File: src/rtl/flappy_pkg.sv
// ---------------------------------------------------------------------------
// | flappy_pkg                                                              |
// | Shared state encoding and screen geometry for the flappy datapath.      |
// | Rev 1.0                                                                 |
// ---------------------------------------------------------------------------
`default_nettype none

package flappy_pkg;

  localparam int COORD_W  = 10;
  localparam int SCREEN_W = 640;
  localparam int SCREEN_H = 480;

  typedef enum logic [2:0] {
    S_IDLE   = 3'b001,
    S_RUN    = 3'b010,
    S_FROZEN = 3'b100
  } state_t;

endpackage

`default_nettype wire

File: src/rtl/pipe_lfsr.sv
// ---------------------------------------------------------------------------
// | pipe_lfsr                                                               |
// | Free-running 10-bit Fibonacci LFSR, polynomial x^10 + x^7 + 1.          |
// | Rev 1.0                                                                 |
// ---------------------------------------------------------------------------
`default_nettype none

module pipe_lfsr #(
  parameter logic [9:0] SEED = 10'h2A5
) (
  input  logic       Clk,
  input  logic       reset_n,
  output logic [9:0] o_value
);

  logic [9:0] r_lfsr;

  always_ff @(posedge Clk or negedge reset_n) begin
    if (!reset_n) begin
      r_lfsr <= SEED;
    end else begin
      r_lfsr <= {r_lfsr[8:0], r_lfsr[9] ^ r_lfsr[6]};
    end
  end

  assign o_value = r_lfsr;

endmodule

`default_nettype wire

File: src/rtl/pipe_scheduler.sv
// ---------------------------------------------------------------------------
// | pipe_scheduler                                                          |
// | Scrolls a ring of pipe slots, selects the in-scope pipe and keeps score.|
// | Rev 1.0                                                                 |
// ---------------------------------------------------------------------------
`default_nettype none

module pipe_scheduler #(
  parameter int         NUM_PIPES = 3,
  parameter int         PIPE_W    = 60,
  parameter int         GAP_H     = 120,
  parameter int         SPACING   = 240,
  parameter int         SCREEN_W  = 640,
  parameter int         SPEED     = 2,
  parameter int         GAP_MIN   = 80,
  parameter int         GAP_INIT  = 180,
  parameter logic [9:0] LFSR_SEED = 10'h2A5
) (
  input  logic                           Clk,
  input  logic                           reset_n,
  input  logic                           Start,
  input  logic                           Tick,
  input  logic                           Lose,
  input  logic                           Ack,
  input  logic [flappy_pkg::COORD_W-1:0] Bird_X_L,
  output logic [flappy_pkg::COORD_W-1:0] X_Edge_Left,
  output logic [flappy_pkg::COORD_W-1:0] X_Edge_Right,
  output logic [flappy_pkg::COORD_W-1:0] Y_Edge_Top,
  output logic [flappy_pkg::COORD_W-1:0] Y_Edge_Bottom,
  output logic [7:0]                     Score,
  output logic                           Score_Tick,
  output logic                           Q_Idle,
  output logic                           Q_Run,
  output logic                           Q_Frozen
);

  import flappy_pkg::*;

  localparam int          c_hw       = $clog2(NUM_PIPES);
  localparam logic [10:0] c_speed    = 11'(SPEED);
  localparam logic [10:0] c_wrap     = 11'(NUM_PIPES * SPACING - SPEED);
  localparam logic [10:0] c_pipe_w   = 11'(PIPE_W);
  localparam logic [10:0] c_x_max    = 11'd1023;
  localparam logic [9:0]  c_gap_min  = 10'(GAP_MIN);
  localparam logic [9:0]  c_gap_h    = 10'(GAP_H);
  localparam logic [9:0]  c_gap_init = 10'(GAP_INIT);
  localparam logic [c_hw-1:0] c_head_last = c_hw'(NUM_PIPES - 1);

  function automatic logic [10:0] init_xr(input int idx);
    return 11'(SCREEN_W + PIPE_W + idx * SPACING);
  endfunction

  state_t          r_state;
  logic [10:0]     r_xr [NUM_PIPES];
  logic [9:0]      r_gt [NUM_PIPES];
  logic [c_hw-1:0] r_head;
  logic [7:0]      r_score;
  logic            r_score_tick;

  logic [9:0]      w_lfsr;
  logic [9:0]      w_new_gap;
  logic [10:0]     w_head_xr;
  logic [10:0]     w_left_raw;
  logic            w_load_init;
  logic            w_move;
  logic            w_pass;
  logic [c_hw-1:0] w_head_next;
  logic            w_unused;

  pipe_lfsr #(
    .SEED    (LFSR_SEED)
  ) u_lfsr (
    .Clk     (Clk),
    .reset_n (reset_n),
    .o_value (w_lfsr)
  );

  assign w_unused    = &{1'b0, w_lfsr[9:8]};
  assign w_new_gap   = c_gap_min + {2'b00, w_lfsr[7:0]};
  assign w_head_xr   = r_xr[r_head];
  assign w_load_init = (r_state == S_IDLE) || ((r_state == S_FROZEN) && Ack);
  assign w_move      = (r_state == S_RUN) && Tick && !Lose;
  assign w_pass      = (r_state == S_RUN) && !Lose && (w_head_xr < {1'b0, Bird_X_L});
  assign w_head_next = (r_head == c_head_last) ? '0 : r_head + 1'b1;

  // A slot at or below SPEED wraps by a full ring length so spacing stays exact.
  always_ff @(posedge Clk or negedge reset_n) begin
    if (!reset_n) begin
      for (int i = 0; i < NUM_PIPES; i++) begin
        r_xr[i] <= init_xr(i);
        r_gt[i] <= c_gap_init;
      end
    end else if (w_load_init) begin
      for (int i = 0; i < NUM_PIPES; i++) begin
        r_xr[i] <= init_xr(i);
        r_gt[i] <= c_gap_init;
      end
    end else if (w_move) begin
      for (int i = 0; i < NUM_PIPES; i++) begin
        if (r_xr[i] <= c_speed) begin
          r_xr[i] <= r_xr[i] + c_wrap;
          r_gt[i] <= w_new_gap;
        end else begin
          r_xr[i] <= r_xr[i] - c_speed;
        end
      end
    end
  end

  always_ff @(posedge Clk or negedge reset_n) begin
    if (!reset_n) begin
      r_state      <= S_IDLE;
      r_head       <= '0;
      r_score      <= 8'd0;
      r_score_tick <= 1'b0;
    end else begin
      r_score_tick <= 1'b0;
      case (r_state)
        S_IDLE: begin
          r_head <= '0;
          if (Start) begin
            r_state <= S_RUN;
            r_score <= 8'd0;
          end
        end
        S_RUN: begin
          if (Lose) begin
            r_state <= S_FROZEN;
          end else if (w_pass) begin
            r_head       <= w_head_next;
            r_score_tick <= 1'b1;
            if (r_score != 8'hFF) begin
              r_score <= r_score + 8'd1;
            end
          end
        end
        S_FROZEN: begin
          if (Ack) begin
            r_state <= S_IDLE;
            r_head  <= '0;
          end
        end
        default: r_state <= S_IDLE;
      endcase
    end
  end

  assign w_left_raw    = (w_head_xr >= c_pipe_w) ? (w_head_xr - c_pipe_w) : 11'd0;
  assign X_Edge_Right  = (w_head_xr  > c_x_max) ? 10'd1023 : w_head_xr[9:0];
  assign X_Edge_Left   = (w_left_raw > c_x_max) ? 10'd1023 : w_left_raw[9:0];
  assign Y_Edge_Top    = r_gt[r_head];
  assign Y_Edge_Bottom = r_gt[r_head] + c_gap_h;
  assign Score         = r_score;
  assign Score_Tick    = r_score_tick;
  assign Q_Idle        = (r_state == S_IDLE);
  assign Q_Run         = (r_state == S_RUN);
  assign Q_Frozen      = (r_state == S_FROZEN);

endmodule

`default_nettype wire

File: config.mk
export PLATFORM = ihp-sg13g2
export DESIGN_NAME = pipe_scheduler
export DESIGN_NICKNAME = d
export VERILOG_FILES = /design/src/rtl/flappy_pkg.sv /design/src/rtl/pipe_lfsr.sv /design/src/rtl/pipe_scheduler.sv
export SDC_FILE = /design/constraint.sdc
export NUM_CORES = 1
export LEC_CHECK = 0
export ABC_AREA = 1
export BUFFER_PORTS_ARGS = -buffer_cell sg13g2_buf_2
export CAP_MARGIN = 40
export CORE_AREA = 17 17 138 141
export CTS_BUF_LIST = sg13g2_buf_8
export CTS_CLUSTER_SIZE = 7
export DETAILED_ROUTE_END_ITERATION = 10
export DIE_AREA = 0 0 155 158
export GPL_TIMING_DRIVEN = 1
export PLACE_DENSITY = 0.93
export SLEW_MARGIN = 40
export SYNTH_ARGS = -nofsm -noshare
export SYNTH_HDL_FRONTEND = slang
export SYNTH_HIERARCHICAL = 1
export SYNTH_SLANG_ARGS = --single-unit
File: constraint.sdc
create_clock -name Clk -period 4.22 [get_ports Clk]
set_input_delay 0.633 -clock Clk [delete_from_list [all_inputs] [get_ports Clk]]
set_output_delay 0.633 -clock Clk [all_outputs]
set_load 0.02 [all_outputs]
==> metrics.md <==
| Metric | Value |
|---|---|
| Worst Hold Class | `reg2reg` |
| N_taps | `0` |
| Gates resized, CTS repair | `0` |
| Wire length of the first global-routing pass | `27600 microns` |
| Worst VDD drop | `around 5.2 mV` |
| H-tree levels | `4` |
| Post-Synthesis Cells | `around 600` |
| WL per Instance | `roughly 24 microns` |
| Worst path cell trace | `inv_4, nor2_2, buf_1, inv_8, o21ai_1, nor3_1, inv_1, nor2_1, inv_1, nor2_2, o21ai_1, buf_2` |
| ANT cells | `0` |
| Clock skew | `0.005113 ns` |
| # setup viols final | `0` |
| Core area | `0.01457 sq mm` |
| Worst path slowest cell | `o21ai_1` |
| Wl on Metal2 | `8852 microns` |
| DIE HEIGHT | `between 150 and 200 microns` |
| Iter 0 DRT Violations | `approximately 320` |
| Initial antenna violation count | `0` |
| Worst-path clk slew | `0.03 ns` |
| Synth-to-Final Area Change | `12.91%` |
| Layout Cells excl Fill | `714` |
| Synth warnings | `4` |
| Leak | `about 0.37 uW` |
| CTS Buffer Depth | `2` |
| Final nets | `a little over 700` |
| Slew @ Worst Pin | `roughly 0.45 ns` |
| DR DRC count | `0` |
| Cell count after placement | `682` |
| Fin crit share | `0.6023` |
| Commonest non-fill, non-tap cells in the layout | `nand2_1, inv_1, dfrbpq_1, buf_2, o21ai_1` |
| Number of global-route vias before repair | `about 4300` |
| Total number of vias | `~4400` |
| DRT Pass-1 Iters | `5` |
| Max Slew Vio Count | `0` |
| Share of layout cells above drive strength 1 | `0.1933` |
| CP bufs+invs | `6` |
| Cell area after synthesis | `approximately 0.0085 sq mm` |
| Number of port buffers | `66` |
| Setup CP Type | `reg2out` |
| Most common cell after layout, fill and taps aside | `nand2_1` |
| Initial Util | `0.5862` |
| DP Wirelength | `approximately 14000 microns` |
| P per Cell Area | `approximately 300 mW/mm^2` |
| Rows | `32` |
| Syn avg cell area | `between 10 and 15 sq um` |
| RSZ-0062 raised after global routing | `no` |
| Worst-Skew Late Latency | `0.23 ns` |
| Largest net degree at the start of global routing | `17` |
| Post-CTS Setup Repair Bufs | `0` |
| Setup TNS | `0 ns` |
| Highest clock rate | `393.4 MHz` |
| Die ar. | `roughly 0.024 sq mm` |
| Worst hold slack | `~0.23 ns` |
| TritonCTS clock tree | `built` |
| Critical path fanouts, max | `8` |
| Global Route Usage Sum | `0.09765` |
| Crit start category | `register` |
| Slew HR | `0.8221` |
| DRT antenna net count | `0` |
| Worst slack at placement | `~2 ns` |
| Root buf cell | `buf_8` |
| Final Hold Vio Count | `0` |
| Worst setup EP type | `output port` |
| Fin worst setup slack | `approximately 1.7 ns` |
| CTS Buf Count | `17` |
| WP data arrival | `roughly 1.9 ns` |
| Metal4 wire len | `around 1100 microns` |
| Ports | `68` |
| Hold-fix buffers, CTS | `0` |
| Die Width | `roughly 160 microns` |
| Routability cong. | `roughly 0.56` |
| Worst path max stage delay | `approximately 0.32 ns` |
| Max Cap Violations | `0` |
| Vias per inst | `6.218` |
| Max-fanout violation count | `1` |
| Total gr overflow | `0` |
| Net Count, Synth | `around 620` |
| Sinks on Clock Net | `between 80 and 90` |
| Worst path required time | `approximately 3.6 ns` |
| Failing checks | `fanout limit` |
| Fin crit period | `~2.5 ns` |
| Routed wire length | `between 15000 and 20000 microns` |
| Status | `complete, but fails checks` |
| Crit path max-delay family | `buffers and inverters` |
| Routed wl Metal3 | `roughly 7100 microns` |
==> cell type report <==
| cell class | count | area (sq um) |
|---|---|---|
| sequential | 81 | 3968 |
| clock buffer | 17 | 401.0 |
| inverter | 104 | 613.3 |
| tie | 1 | 7.258 |
| timing repair buffer | 99 | 838.3 |
| fill | 688 | 4928 |
| clock inverter | 15 | 81.65 |
| multi-input combinational | 397 | 3736 |
==> worst register-to-register path: stages (launching register included) <==
cell,delay (ns)
dfrbpq_1,0.25
inv_4,0.05
nor2_2,0.10
buf_1,0.26
inv_8,0.07
o21ai_1,0.32
nand2_2,0.09
o21ai_1,0.09
nor3_2,0.06
nand2_2,0.04
nand2_2,0.04
nand2_2,0.03
nand2_2,0.11
nand2_2,0.11
nand2_2,0.14
nand2_1,0.06
nand2_1,0.05
==> routing by layer <==
| metal | vias up | GRT usage | share of wire |
|---|---|---|---|
| Metal5 | - | 0 | 0 |
| Metal4 | 0 | 0.0009547 | 0.062 |
| Metal3 | 201 | 0.1430 | 0.42 |
| Metal2 | 2035 | 0.2620 | 0.52 |
| Metal1 | 2204 | - | - |
==> worst paths after layout <==
kind,slack [ns],cells past startpoint,start,endpoint
setup / recovery,1.68,12,r_head[1],X_Edge_Left[5]
hold / removal,0.23,0,u_lfsr/o_value[3],u_lfsr/o_value[4]
setup reg to reg,2.22,16,r_head[1],Score[0]
hold reg to reg,0.23,0,u_lfsr/o_value[3],u_lfsr/o_value[4]
max in group asynchronous,2.84,4,reset_n,r_xr[20]
min in group asynchronous,0.61,1,reset_n,u_lfsr/o_value[0]
==> power by group <==
| part | internal, uW | switching, uW | total [uW] |
|---|---|---|---|
| registers | 1260 | 50.3 | 1310 |
| logic | 402 | 710 | 1110 |
| clock network | 304 | 213 | 517 |
==> flip-flops by register name, indices dropped and copies added (netlist names) <==
signal,count
Score,8
Score_Tick,1
r_gt,27
r_head,2
r_state,3
r_xr,30
u_lfsr/o_value,10
==> stage by stage <==
stage | cell area [sq um] | utilization | total power [uW]
floorplan | 8542 | - | 2064
global placement | 9163 | 0.6287 | 2371
detailed placement | 9163 | 0.6287 | 2417
CTS | 9645 | 0.6619 | 2936
global route | 9645 | 0.6619 | 3083
finish | 9645 | 0.6619 | 2935
No activity file was read; power rests on OpenSTA's default activity.
